<file path="src/rtl/kp_midi_pkg.sv">
// Shared constants and state types for the MIDI receive path.
// Latency: n/a (package only).
// Backpressure: n/a.
package kp_midi_pkg;

  localparam logic [3:0] ST_NOTE_OFF  = 4'h8;
  localparam logic [3:0] ST_NOTE_ON   = 4'h9;
  localparam logic [3:0] ST_CC        = 4'hB;
  localparam logic [3:0] ST_PITCH     = 4'hE;
  localparam logic [8:0] PITCH_CENTER = 9'h100;

  typedef enum logic [1:0] {P_IDLE, P_DATA1, P_DATA2} parser_state_t;

  typedef enum logic [2:0] {
    RX_WAIT_HIGH, RX_IDLE, RX_START, RX_DATA, RX_STOP
  } rx_state_t;

  function automatic logic is_voice_status(input logic [3:0] hi);
    return (hi == ST_NOTE_OFF) || (hi == ST_NOTE_ON) || (hi == ST_CC) || (hi == ST_PITCH);
  endfunction

endpackage

</file>
<file path="src/rtl/midi_uart_rx.sv">
// 8N1 serial receiver: synchroniser, mid-bit sampling, byte and framing-error strobes.
// Latency: byte_vld / frame_err one cycle after the stop-bit sample.
// Backpressure: none; one strobe per frame, consumer must take it.
module midi_uart_rx import kp_midi_pkg::*; #(
  parameter int CLK_HZ = 50_000_000,
  parameter int BAUD   = 31250
) (
  input  logic       clk,
  input  logic       reset,
  input  logic       midi_rx,
  output logic [7:0] rx_byte,
  output logic       byte_vld,
  output logic       frame_err
);

  localparam int BIT_CYC  = CLK_HZ / BAUD;
  localparam int HALF_CYC = BIT_CYC / 2;
  localparam int CW       = $clog2(BIT_CYC);
  localparam logic [CW-1:0] BIT_LAST  = CW'(BIT_CYC - 1);
  localparam logic [CW-1:0] HALF_LAST = CW'(HALF_CYC - 1);

  logic          rx_meta, rx_sync;
  rx_state_t     state, state_nxt;
  logic [CW-1:0] cnt, cnt_nxt;
  logic [2:0]    bit_idx, bit_idx_nxt;
  logic [7:0]    shreg, shreg_nxt;
  logic          byte_vld_nxt, frame_err_nxt;

  // Synchroniser keeps running through reset so the line level is valid on release.
  always_ff @(posedge clk) begin
    rx_meta <= midi_rx;
    rx_sync <= rx_meta;
  end

  always_ff @(posedge clk) begin
    if (reset) begin
      state     <= RX_WAIT_HIGH;
      cnt       <= '0;
      bit_idx   <= '0;
      shreg     <= '0;
      byte_vld  <= 1'b0;
      frame_err <= 1'b0;
    end else begin
      state     <= state_nxt;
      cnt       <= cnt_nxt;
      bit_idx   <= bit_idx_nxt;
      shreg     <= shreg_nxt;
      byte_vld  <= byte_vld_nxt;
      frame_err <= frame_err_nxt;
    end
  end

  assign rx_byte = shreg;

  always_comb begin
    state_nxt     = state;
    cnt_nxt       = cnt + 1'b1;
    bit_idx_nxt   = bit_idx;
    shreg_nxt     = shreg;
    byte_vld_nxt  = 1'b0;
    frame_err_nxt = 1'b0;
    unique case (state)
      RX_WAIT_HIGH: if (rx_sync) state_nxt = RX_IDLE;
      RX_IDLE: begin
        cnt_nxt = '0;
        if (!rx_sync) state_nxt = RX_START;
      end
      RX_START: if (cnt == HALF_LAST) begin
        cnt_nxt     = '0;
        bit_idx_nxt = '0;
        state_nxt   = rx_sync ? RX_IDLE : RX_DATA;
      end
      RX_DATA: if (cnt == BIT_LAST) begin
        cnt_nxt     = '0;
        shreg_nxt   = {rx_sync, shreg[7:1]};
        bit_idx_nxt = bit_idx + 3'd1;
        if (bit_idx == 3'd7) state_nxt = RX_STOP;
      end
      RX_STOP: if (cnt == BIT_LAST) begin
        cnt_nxt = '0;
        if (rx_sync) begin
          byte_vld_nxt = 1'b1;
          state_nxt    = RX_IDLE;
        end else begin
          // Line is still low: re-arm only after it returns high.
          frame_err_nxt = 1'b1;
          state_nxt     = RX_WAIT_HIGH;
        end
      end
      default: state_nxt = RX_WAIT_HIGH;
    endcase
  end

endmodule

</file>
<file path="src/rtl/midi_msg_parser.sv">
// MIDI channel-voice decoder with running status; MIDI_OMNI_EN accepts all channels.
// Latency: outputs/strobes registered one cycle after the final data byte strobe.
// Backpressure: none; strobes are single-cycle and must be consumed when seen.
module midi_msg_parser import kp_midi_pkg::*; #(
  parameter int CLK_HZ    = 50_000_000,
  parameter int BAUD      = 31250,
  parameter int FILTER_CC = 74
) (
  input  logic       clk,
  input  logic       reset,
  input  logic       midi_rx,
  input  logic [3:0] channel,
  output logic       note_on,
  output logic       note_off,
  output logic [6:0] note_number,
  output logic [6:0] velocity,
  output logic [8:0] pitch,
  output logic [2:0] filter,
  output logic       frame_err
);

  localparam logic [6:0] FCC = 7'(FILTER_CC);

  logic [7:0]    rx_byte;
  logic          byte_vld;
  logic [6:0]    d2;
  logic          chan_ok;
  parser_state_t state, state_nxt;
  logic [3:0]    run_st, run_st_nxt;
  logic [6:0]    d1, d1_nxt;
  logic          note_on_nxt, note_off_nxt;
  logic [6:0]    note_number_nxt, velocity_nxt;
  logic [8:0]    pitch_nxt;
  logic [2:0]    filter_nxt;

  midi_uart_rx #(.CLK_HZ(CLK_HZ), .BAUD(BAUD)) u_rx (
    .clk       (clk),
    .reset     (reset),
    .midi_rx   (midi_rx),
    .rx_byte   (rx_byte),
    .byte_vld  (byte_vld),
    .frame_err (frame_err)
  );

  assign d2 = rx_byte[6:0];

`ifdef MIDI_OMNI_EN
  logic unused_channel;
  assign unused_channel = ^channel;
  assign chan_ok = 1'b1;
`else
  assign chan_ok = (rx_byte[3:0] == channel);
`endif

  always_ff @(posedge clk) begin
    if (reset) begin
      state       <= P_IDLE;
      run_st      <= '0;
      d1          <= '0;
      note_on     <= 1'b0;
      note_off    <= 1'b0;
      note_number <= '0;
      velocity    <= '0;
      pitch       <= PITCH_CENTER;
      filter      <= '0;
    end else begin
      state       <= state_nxt;
      run_st      <= run_st_nxt;
      d1          <= d1_nxt;
      note_on     <= note_on_nxt;
      note_off    <= note_off_nxt;
      note_number <= note_number_nxt;
      velocity    <= velocity_nxt;
      pitch       <= pitch_nxt;
      filter      <= filter_nxt;
    end
  end

  always_comb begin
    state_nxt       = state;
    run_st_nxt      = run_st;
    d1_nxt          = d1;
    note_on_nxt     = 1'b0;
    note_off_nxt    = 1'b0;
    note_number_nxt = note_number;
    velocity_nxt    = velocity;
    pitch_nxt       = pitch;
    filter_nxt      = filter;
    if (byte_vld) begin
      if (rx_byte[7]) begin
        // Realtime bytes (F8-FF) pass through without disturbing a message in progress.
        if (rx_byte[7:3] != 5'b11111) begin
          if (is_voice_status(rx_byte[7:4]) && chan_ok) begin
            run_st_nxt = rx_byte[7:4];
            state_nxt  = P_DATA1;
          end else begin
            run_st_nxt = '0;
            state_nxt  = P_IDLE;
          end
        end
      end else begin
        unique case (state)
          P_DATA1: begin
            d1_nxt    = d2;
            state_nxt = P_DATA2;
          end
          P_DATA2: begin
            state_nxt = P_DATA1;
            unique case (run_st)
              ST_NOTE_OFF: begin
                note_number_nxt = d1;
                velocity_nxt    = d2;
                note_off_nxt    = 1'b1;
              end
              ST_NOTE_ON: begin
                note_number_nxt = d1;
                velocity_nxt    = d2;
                note_on_nxt     = (d2 != 7'd0);
                note_off_nxt    = (d2 == 7'd0);
              end
              ST_CC: if (d1 == FCC) filter_nxt = d2[6:4];
              ST_PITCH: pitch_nxt = {d2, d1[6:5]};
              default: ;
            endcase
          end
          default: ;
        endcase
      end
    end
  end

endmodule

</file>
<file path="config.mk">
export PLATFORM = asap7
export DESIGN_NAME = midi_msg_parser
export DESIGN_NICKNAME = d
export VERILOG_FILES = /design/src/rtl/kp_midi_pkg.sv /design/src/rtl/midi_uart_rx.sv /design/src/rtl/midi_msg_parser.sv
export SDC_FILE = /design/constraint.sdc
export NUM_CORES = 1
export LEC_CHECK = 0
export ABC_CLOCK_PERIOD_IN_PS = 290
export CAP_MARGIN = 20
export CORE_ASPECT_RATIO = 2
export CORE_MARGIN = 1
export CORE_UTILIZATION = 55
export CORNER = TC
export CTS_CLUSTER_SIZE = 16
export DETAILED_ROUTE_END_ITERATION = 6
export DONT_BUFFER_PORTS = 1
export PLACE_DENSITY = 0.83
export SYNTH_ARGS = -nofsm -noshare
export SYNTH_HDL_FRONTEND = slang
export SYNTH_SLANG_ARGS = --single-unit
</file>
<file path="constraint.sdc">
# times in ps, capacitances in fF
create_clock -name clk -period 290 [get_ports clk]
set_input_delay 58 -clock clk [delete_from_list [all_inputs] [get_ports clk]]
set_output_delay 58 -clock clk [all_outputs]
set_load 5 [all_outputs]
</file>
==> results_dict.tcl, run 1 <==
set metrics [dict create \
    cap_violations 0 \
    seq_power_share 0.512 \
    path_max_fanout 8 \
    m4_usage 0.0214 \
    power_frac_clock 0.319 \
    switchingPower_uw 178 \
    period_minus_slack_ps 281 \
    grt_max_degree 27 \
    drt-m2-wl_um 281 \
    holdWs_ps 2.84 \
    ys_seq_area_frac 0.427 \
    layout-drive-gt1-share 0.299 \
    wl_m3_um 532 \
    core_area_um2 84.7 \
    port_buffers 0 \
    critPathKind "reg -> reg" \
    power_density_nw_per_um2 11200 \
    path_clk_slew_ps 27 \
    cp-end-kind "register" \
    drt_wl_total_um 900 \
    drv_slew 0 \
    die_height_um 15.2 \
    p_sw_frac 0.298 \
    synth_comb_area_leader "simple AND/OR/NAND/NOR gates" \
    place_congestion 0.542 \
    cts_made_buffers 9 \
    synth_xor_area_frac 0.0235 \
    start_util 0.565 \
    grt_setup_unrepaired "false" \
    grt_usage 0.0876 \
    p_int_uw 419 \
    gr-total-overflow 0 \
    area_delta_synth_final_pct 11.0 \
    setup.worst_path.start "u_rx.cnt[2]$_SDFF_PP0_" \
    dieWidth_um 8.60 \
    drt_pass1_iterations 3 \
    min_from "reset" \
    fin_nets 396 \
    status "finished, final reports clean" \
    finalClockSkew_ps 4.86 \
    die_area_um2 131 \
    ys.warnings.count 1 \
    synth.net_count 378 \
    async_reset_ff_frac 0 \
    drt_iter0_drc 47 \
    top_usage_layer "M3" \
    synth.cell_area_um2 47.9 \
    grt_pass1_wl_um 1450 \
    grt_pass1_vias 3163 \
    postSynthAreaPerCell_um2 0.129 \
    final_core_util 0.627 \
    hold_viol 0 \
    crit_arrival_ps 332 \
    viasPerCell 6.52 \
    p_leak_uw 0.0500 \
    cts_setup_buffers 0 \
    netlist_instances 371 \
    insertedDiodeCount 0 \
    htreeDepth 3 \
    use_m3 0.215 \
    dr_wl_m4_um 43 \
    slew_headroom 0.589 \
    synth_fa_ha_area_frac 0 \
    drc 0 \
    post_drt_wl_per_cell_um 1.84 \
    place_hpwl_um 679 \
    r2r_start "u_rx.cnt[2]$_SDFF_PP0_" \
    ioPinCount 36 \
    clock_latency_ps 65 \
    cts-resized-gates 0 \
    crit_required_ps 342 \
    vdd_drop_max_v 0.00331 \
    synth_seq_cells 70 \
    synth_ff_type "DFFHQNx1" \
    setup_violations 0 \
    synth.distinct_cells 35 \
    cts_num_sinks 70 \
    cts_buffer_depth 2 \
    root_buffer "BUFx4" \
    finalCritPeriodShare 0.968 \
    use_m2 0.142 \
    drt.antenna.violating_nets 0 \
    min_path_type "in -> reg" \
    vias 3197 \
    comb_power_share 0.170 \
    worstMarginPinSlew_ps 131 \
    placementRows 48 \
    startpoint_type "register" \
    synth_compound_area_frac 0.197 \
    max_freq_ghz 3.56 \
    synth_simple_gate_area_frac 0.256 \
    cts_tree "done" \
]
-- worst max-delay path: stages (launching register included) --
cell	delay [ps]
DFFHQNx1	64
OR5x1	52
OR2x2	38
BUFx3	31
OAI21x1	21
AND5x1	43
AO21x1	17
-- repair_timing --
item,4_1_cts,5_1_grt
hold endpoints to repair,10,0
setup endpoints to repair,0,1
hold buffers,4,0
-- registers in the layout (all words and copies together) (netlist names), 2 cells and up --
name          count
velocity          7
note_number       7
state             2
filter            3
u_rx.state        3
pitch             9
u_rx.rx_byte      8
u_rx.cnt         11
run_st            4
d1                7
u_rx.bit_idx      3
-- final timing paths --
check,end,slack (ps),cells past startpoint
worst min-delay path,u_rx.state[1]$_SDFFE_PP0P_,3,2
worst min register to register,u_rx.rx_sync$_DFF_P_,42,1
worst max-delay path,u_rx.state[1]$_SDFFE_PP0P_,9,6
worst max register to register,u_rx.state[1]$_SDFFE_PP0P_,9,6
-- synth_stat cells (2+ instances only) --
| master | n | area, um2 |
|---|---|---|
| OA31x2 | 2 | 0.437 |
| OR2x2 | 6 | 0.525 |
| XOR2x2 | 2 | 0.321 |
| OA211x2 | 42 | 4.90 |
| DFFHQNx1 | 70 | 20.4 |
| AOI21x1 | 8 | 0.933 |
| AND3x1 | 18 | 1.57 |
| AND2x2 | 6 | 0.525 |
| NAND2x1 | 52 | 4.55 |
| BUFx6f | 4 | 0.583 |
| AO21x1 | 8 | 0.700 |
| OR2x4 | 2 | 0.233 |
| INVx1 | 62 | 2.71 |
| OR5x1 | 4 | 0.467 |
| OR4x1 | 14 | 1.43 |
| OA21x2 | 3 | 0.306 |
| AND4x1 | 2 | 0.204 |
| BUFx2 | 17 | 1.24 |
| XNOR2x2 | 5 | 0.802 |
| NOR2x1 | 5 | 0.437 |
| OAI21x1 | 7 | 0.816 |
| OR3x1 | 16 | 1.40 |
| AND5x1 | 3 | 0.350 |
| AO221x1 | 2 | 0.292 |
-- cell type report --
cell class | count | area (um2)
Clock inverter | 7 | 0.919
Multi-Input combinational cell | 217 | 22.9
Fill cell | 453 | 31.6
Timing Repair Buffer | 28 | 2.39
Tap cell | 96 | 2.80
Inverter | 63 | 2.77
Clock buffer | 9 | 0.919
Sequential cell | 70 | 20.4
-- layout by cell type, fill, tap and decap left out, types with 5 or more instances in the layout --
| cell | count |
|---|---|
| OR2x2 | 6 |
| OR3x1 | 16 |
| BUFx4 | 9 |
| NAND2x1 | 52 |
| AOI21x1 | 8 |
| OR4x1 | 14 |
| INVx1 | 62 |
| OAI21x1 | 7 |
| AO21x1 | 8 |
| AND3x1 | 18 |
| BUFx3 | 24 |
| NOR2x1 | 5 |
| DFFHQNx1 | 70 |
| OA211x2 | 42 |
| AND2x2 | 6 |
| XNOR2x2 | 5 |
-- power groups by stage --
stage,Sequential [uW],Combinational (uW),Clock (uW)
global placement,318,96.9,0
detailed placement,318,98.3,0
global route,306,104,199
finish,306,101,190
CTS,306,100,191
floorplan,316,86.3,0
-- per-layer routing --
metal | share of wire | vias to the layer above
M7 | 0 | -
M6 | 0 | 0
M5 | 0.048 | 0
M4 | 0.048 | 41
M3 | 0.59 | 147
M2 | 0.31 | 1716
M1 | - | 1293
-- kinds of logic after synthesis --
family,Yosys count
flip-flops,70
buffers and inverters,85
AO/OA/AOI/OAI,78
XOR/XNOR,7
AND/OR/NAND/NOR,131
-- stage by stage --
stage	worst slack [ps]	area (um2)	power (uW)	TNS, ps	cells
after floorplan	-2.44	47.9	403	-2.44	371
after global placement	20.6	50.8	415	0	469
after detailed placement	16.1	50.8	416	0	469
after CTS	11.5	53.0	597	0	489
after global routing	1.81	53.1	610	0	490
final	9.25	53.1	597	0	490
(Power assumes the default switching activity.)
==> run 2, diff against run 1 <==
--- a/config.mk
+++ b/config.mk
@@ -5,6 +5,7 @@
 export SDC_FILE = /design/constraint.sdc
 export NUM_CORES = 1
 export LEC_CHECK = 0
+export ABC_AREA = 1
 export ABC_CLOCK_PERIOD_IN_PS = 290
 export CAP_MARGIN = 20
 export CORE_ASPECT_RATIO = 2
==> run 2 against run 1 <==
  * Critical path depth is 3 higher
  * Synthesized cell count is 6.2% higher
  * Global-route usage is 0.89 points lower
==> results_dict.tcl, run 2 <==
set metrics [dict create \
    status "finished, final reports clean" \
    netlist_instances 394 \
    grt_setup_unrepaired "false" \
    cts_num_sinks 70 \
    largest_reg_flops 11 \
    synth_top_area_frac 0.392 \
    drt.antenna.violating_nets 0 \
    start_util 0.567 \
    cts_buffer_depth 2 \
    grt_usage 0.0787 \
    grt_max_degree 37 \
    insertedDiodeCount 0 \
    crit_top_cell "NOR2x1" \
    port_buffers 0 \
    drt_pass1_iterations 3 \
    rr_worst_depth 9 \
    use_m2 0.118 \
    slew_headroom 0.620 \
    use_m3 0.203 \
    postSynthAreaPerCell_um2 0.132 \
    synth.cell_area_um2 52.1 \
    post_drt_wl_per_cell_um 1.67 \
    grt_pass1_vias 3058 \
    vias 3118 \
    r2r_start "u_rx.cnt[10]$_SDFF_PP0_" \
    synth_ff_type "DFFHQNx1" \
    ioPinCount 36 \
    critPathBufInv 2 \
    drt_iter0_drc 41 \
    gr-total-overflow 0 \
    cp_top_family "simple AND/OR/NAND/NOR gates" \
    fin_area_um2 56.8 \
    n_fill_cell 461 \
    cp_cell_sequence "NOR2x1 -> NAND2x1 -> NOR2x1 -> NAND2x2 -> INVx1 -> AOI21x1 -> OAI21x1 -> BUFx6f -> NOR2x2" \
    viasPerCell 6.10 \
    cts_tree "done" \
    core_area_um2 91.9 \
    p_total_uw 684 \
    dieWidth_um 8.88 \
    multiInputGateArea_um2 26.4 \
    crit_required_ps 340 \
    fin_nets 413 \
    worstMarginPinSlew_ps 122 \
    p_leak_uw 0.0505 \
    die_area_um2 140 \
    max_freq_ghz 3.57 \
    area_delta_synth_final_pct 9.07 \
    htreeDepth 3 \
    cp_slowest_stage_delay_ps 67 \
    min_from "reset" \
    top_register "u_rx.cnt" \
    place_congestion 0.534 \
    vdd_drop_max_v 0.00350 \
    root_buffer "BUFx4" \
    die_height_um 15.8 \
    finalClockSkew_ps 4.51 \
    finalCritPeriodShare 0.965 \
    critPathKind "reg -> reg" \
    ys.warnings.count 1 \
    path_clk_slew_ps 24 \
    cp-end-kind "register" \
    register_area_um2 20.4 \
    m4_usage 0.0212 \
    critPathSlowestCell "DFFHQNx1" \
    layout-drive-gt1-share 0.270 \
    place_hpwl_um 670 \
    placementRows 50 \
    period_minus_slack_ps 280 \
    cap_violations 0 \
    timing.rr.end "u_rx.cnt[3]$_SDFF_PP0_" \
    dp.cells 488 \
    async_reset_ff_frac 0 \
    crit_arrival_ps 330 \
    cts_made_buffers 9 \
    hold_viol 0 \
    yosysMostFrequentCell "DFFHQNx1" \
    synth.distinct_cells 33 \
    placed_cell_area_um2 54.2 \
    drv_slew 0 \
    holdPathStages 2 \
    synth_area_leaders "DFFHQNx1 39%, AOI21x1 11%, INVx1 5.6%" \
    clock_latency_ps 64 \
    drc 0 \
    grt_pass1_wl_um 1360 \
    synth_seq_cells 70 \
    hold_end "note_number[2]$_SDFFE_PP0P_" \
    setup_violations 0 \
    layout_common_cells "70 x DFFHQNx1, 67 x INVx1, 51 x AOI21x1" \
    drt_wl_total_um 852 \
    top_usage_layer "M3" \
    min_path_type "in -> reg" \
    ys_seq_area_frac 0.392 \
    path_max_fanout 11 \
    synth_top_cell_by_area "DFFHQNx1" \
    r2r_setup_slack_ps 10 \
    layout.cells.most_common "DFFHQNx1" \
    synth.net_count 401 \
    netlist_top_cells_count "70 x DFFHQNx1, 67 x INVx1, 51 x AOI21x1, 26 x OA21x2, 23 x NOR2x1" \
    final_cells 511 \
    startpoint_type "register" \
    power_density_nw_per_um2 12000 \
]
==> run 2: kinds of logic after synthesis <==
| logic type | synth area share |
|---|---|
| XOR/XNOR | 0.0400 |
| AO/OA/AOI/OAI | 0.254 |
| buffers and inverters | 0.102 |
| flip-flops | 0.392 |
| AND/OR/NAND/NOR | 0.212 |
==> run 2: layout make-up <==
| class | count | area share |
|---|---|---|
| Sequential cell | 70 | 0.359 |
| Multi-Input combinational cell | 234 | 0.465 |
| Inverter | 71 | 0.0575 |
| Timing Repair Buffer | 20 | 0.0311 |
| Clock inverter | 3 | 0.00462 |
| Clock buffer | 13 | 0.0308 |
| Tap cell | 100 | 0.0513 |
==> run 2: worst max-delay path by stage <==
stage | start | to | cells after the start
2_1_floorplan | u_rx.cnt[0]$_SDFF_PP0_ | u_rx.cnt[0]$_SDFF_PP0_ | 9
3_3_place_gp | u_rx.cnt[0]$_SDFF_PP0_ | u_rx.cnt[9]$_SDFF_PP0_ | 9
3_5_place_dp | u_rx.cnt[0]$_SDFF_PP0_ | u_rx.cnt[9]$_SDFF_PP0_ | 9
4_1_cts | u_rx.cnt[0]$_SDFF_PP0_ | u_rx.cnt[9]$_SDFF_PP0_ | 9
5_1_grt | u_rx.cnt[10]$_SDFF_PP0_ | u_rx.cnt[2]$_SDFF_PP0_ | 9
6_report | u_rx.cnt[10]$_SDFF_PP0_ | u_rx.cnt[3]$_SDFF_PP0_ | 9
==> run 2: where the power goes <==
group | internal [uW] | total [uW] | switching (uW)
Sequential | 299 | 311 | 11.6
Combinational | 59.0 | 148 | 89.4
Clock | 119 | 225 | 106
==> run 2: metrics by stage <==
step           setup TNS [ps]  setup slack, ps  hold WS, ps   util
3_5_place_dp           -0.375           -0.375         43.5  0.590
2_1_floorplan               0             20.0         42.4      -
5_1_grt                     0             1.43         1.40  0.618
6_report                    0             10.1         2.88  0.618
3_3_place_gp                0             9.88         43.0  0.590
4_1_cts                     0             1.31         2.36  0.614
==> run 2: timing repair <==
| action | 4_1_cts | 5_1_grt |
|---|---|---|
| resized for setup | 0 | 1 |
| hold endpoints to repair | 13 | 0 |
| hold buffers | 3 | 0 |
| setup endpoints to repair | 0 | 11 |
| setup buffers | 0 | 4 |
==> run 2: worst reg2reg max path: stages (launching register included) <==
cell and delay, ps:
DFFHQNx1 67, NOR2x1 26, NAND2x1 17, NOR2x1 27
NAND2x2 26, INVx1 19, AOI21x1 18, OAI21x1 14
BUFx6f 36, NOR2x2 17
==> run 2: layer usage <==
| metal | up-vias | wire length (um) |
|---|---|---|
| M1 | 1284 | - |
| M2 | 1706 | 250 |
| M3 | 101 | 529 |
| M4 | 27 | 41 |
| M5 | 0 | 31 |
| M6 | 0 | 0 |
| M7 | - | 0 |
==> run 3, diff against run 2 <==
--- a/config.mk
+++ b/config.mk
@@ -15,7 +15,7 @@
 export CTS_CLUSTER_SIZE = 16
 export DETAILED_ROUTE_END_ITERATION = 6
 export DONT_BUFFER_PORTS = 1
-export PLACE_DENSITY = 0.83
+export PLACE_DENSITY = 0.76
 export SYNTH_ARGS = -nofsm -noshare
 export SYNTH_HDL_FRONTEND = slang
 export SYNTH_SLANG_ARGS = --single-unit
==> run 3 against run 2 <==
  * Wire length increased by 1.4%
  * Combinational power about the same
  * Critical endpoint is now u_rx.cnt[9]$_SDFF_PP0_
  * Via count decreased by 0.13%
  * Clock power increased by 13%
  * Largest power group unchanged
  * Maximum frequency increased by 1.8%
==> results_dict.tcl, run 3 (synthesis results as in run 2) <==
set metrics [dict create \
    largest_reg_flops 11 \
    start_util 0.567 \
    cts_tree "done" \
    crit_arrival_ps 324 \
    worstMarginPinSlew_ps 121 \
    layout-drive-gt1-share 0.268 \
    port_buffers 0 \
    status "finished, final reports clean" \
    drc 0 \
    placed_cell_area_um2 54.1 \
    place_hpwl_um 658 \
    dieWidth_um 8.88 \
    slew_headroom 0.622 \
    htreeDepth 3 \
    die_height_um 15.8 \
    rr_worst_depth 9 \
    vias 3114 \
    finalCritPeriodShare 0.948 \
    grt_pass1_wl_um 1400 \
    holdPathStages 2 \
    cts_buffer_depth 2 \
    grt_usage 0.0803 \
    drv_slew 0 \
    multiInputGateArea_um2 26.4 \
    r2r_start "u_rx.cnt[2]$_SDFF_PP0_" \
    n_fill_cell 510 \
    min_path_type "in -> reg" \
    fin_area_um2 57.1 \
    vdd_drop_max_v 0.00337 \
    ioPinCount 36 \
    path_clk_slew_ps 23 \
    clock_latency_ps 62 \
    core_area_um2 91.9 \
    grt_max_degree 38 \
    area_delta_synth_final_pct 9.72 \
    power_density_nw_per_um2 12500 \
    hold_end "note_number[0]$_SDFFE_PP0P_" \
    layout_common_cells "70 x DFFHQNx1, 67 x INVx1, 51 x AOI21x1" \
    hold_viol 0 \
    critPathKind "reg -> reg" \
    grt_pass1_vias 3089 \
    viasPerCell 6.11 \
    finalClockSkew_ps 3.99 \
    cts_made_buffers 9 \
    fin_tns_setup_ps 0 \
    register_area_um2 20.4 \
    layout.cells.most_common "DFFHQNx1" \
    drt_iter0_drc 46 \
    drt_pass1_iterations 3 \
    top_register "u_rx.cnt" \
    crit_required_ps 339 \
    placementRows 50 \
    drt.antenna.violating_nets 0 \
    timing.rr.end "u_rx.cnt[9]$_SDFF_PP0_" \
    holdWs_ps 5.20 \
    insertedDiodeCount 0 \
    r2r_setup_slack_ps 15 \
    dp.cells 487 \
    place_congestion 0.538 \
    max_freq_ghz 3.64 \
    fin_nets 413 \
    die_area_um2 140 \
    setup_violations 0 \
    root_buffer "BUFx4" \
    drt_wl_total_um 864 \
    cts_num_sinks 70 \
    p_leak_uw 0.0511 \
    grt_setup_unrepaired "false" \
    period_minus_slack_ps 275 \
    startpoint_type "register" \
    min_from "reset" \
    gr-total-overflow 0 \
    setup.worst_path.start "u_rx.cnt[2]$_SDFF_PP0_" \
    path_max_fanout 11 \
    final_cells 510 \
    post_drt_wl_per_cell_um 1.69 \
    cap_violations 0 \
    cp-end-kind "register" \
]
==> run 3: cell types whose count changed in the layout (fill, tap and decap cells not counted), sizes merged <==
cell	change
INV	-3
BUF	+2
==> run 3: worst max-delay path, stage by stage (launching register included) <==
cell and delay (ps):
DFFHQNx1 68, NOR2x2 27, NAND2x2 22, NOR2x2 23, NAND2x2 19, INVx1 19
AOI21x1 16, OAI21x1 13, BUFx10 38, NOR2x1 14
==> run 3: per-stage QoR <==
| step | utilization | power [uW] | setup slack [ps] |
|---|---|---|---|
| finish | 0.622 | 714 | 15.1 |
| detailed placement | 0.589 | 458 | 2.70 |
| global route | 0.622 | 731 | 2.03 |
| global placement | 0.589 | 457 | 9.00 |
| CTS | 0.617 | 705 | 1.69 |
| floorplan | - | 449 | 20.0 |
==> run 3: timing repair <==
action / CTS / global route
setup buffers: 0 / 4
hold buffers: 4 / 0
resized for setup: 0 / 2
endpoints found under the hold margin: 12 / 0
endpoints found under the setup margin: 0 / 11
==> run 3: worst max path at each step <==
stage	slack [ps]	cells past startpoint	end
after floorplan	20	9	u_rx.cnt[0]$_SDFF_PP0_
after global routing	2	9	u_rx.cnt[9]$_SDFF_PP0_
after detailed placement	3	9	u_rx.cnt[9]$_SDFF_PP0_
after CTS	2	9	u_rx.cnt[9]$_SDFF_PP0_
final	15	9	u_rx.cnt[9]$_SDFF_PP0_
after global placement	9	9	u_rx.cnt[9]$_SDFF_PP0_
==> run 3: power breakdown <==
part           total [uW]  internal (uW)  switching [uW]
registers             313            299            13.6
clock network         254            154            99.3
logic                 148           60.9            86.7
==> run 3: final cells by class <==
class	count	share of cell area
inverter	71	0.0572
sequential	70	0.357
timing repair buffer	20	0.0316
clock buffer	15	0.0403
multi-input combinational	234	0.462
tap	100	0.0510
==> run 3: metal layers <==
| metal | track usage | routed length [um] | vias up |
|---|---|---|---|
| M7 | 0 | 0 | - |
| M6 | 0 | 0 | 0 |
| M5 | 0.0329 | 33 | 0 |
| M4 | 0.0194 | 41 | 34 |
| M3 | 0.204 | 532 | 94 |
| M2 | 0.125 | 256 | 1703 |
| M1 | - | - | 1283 |
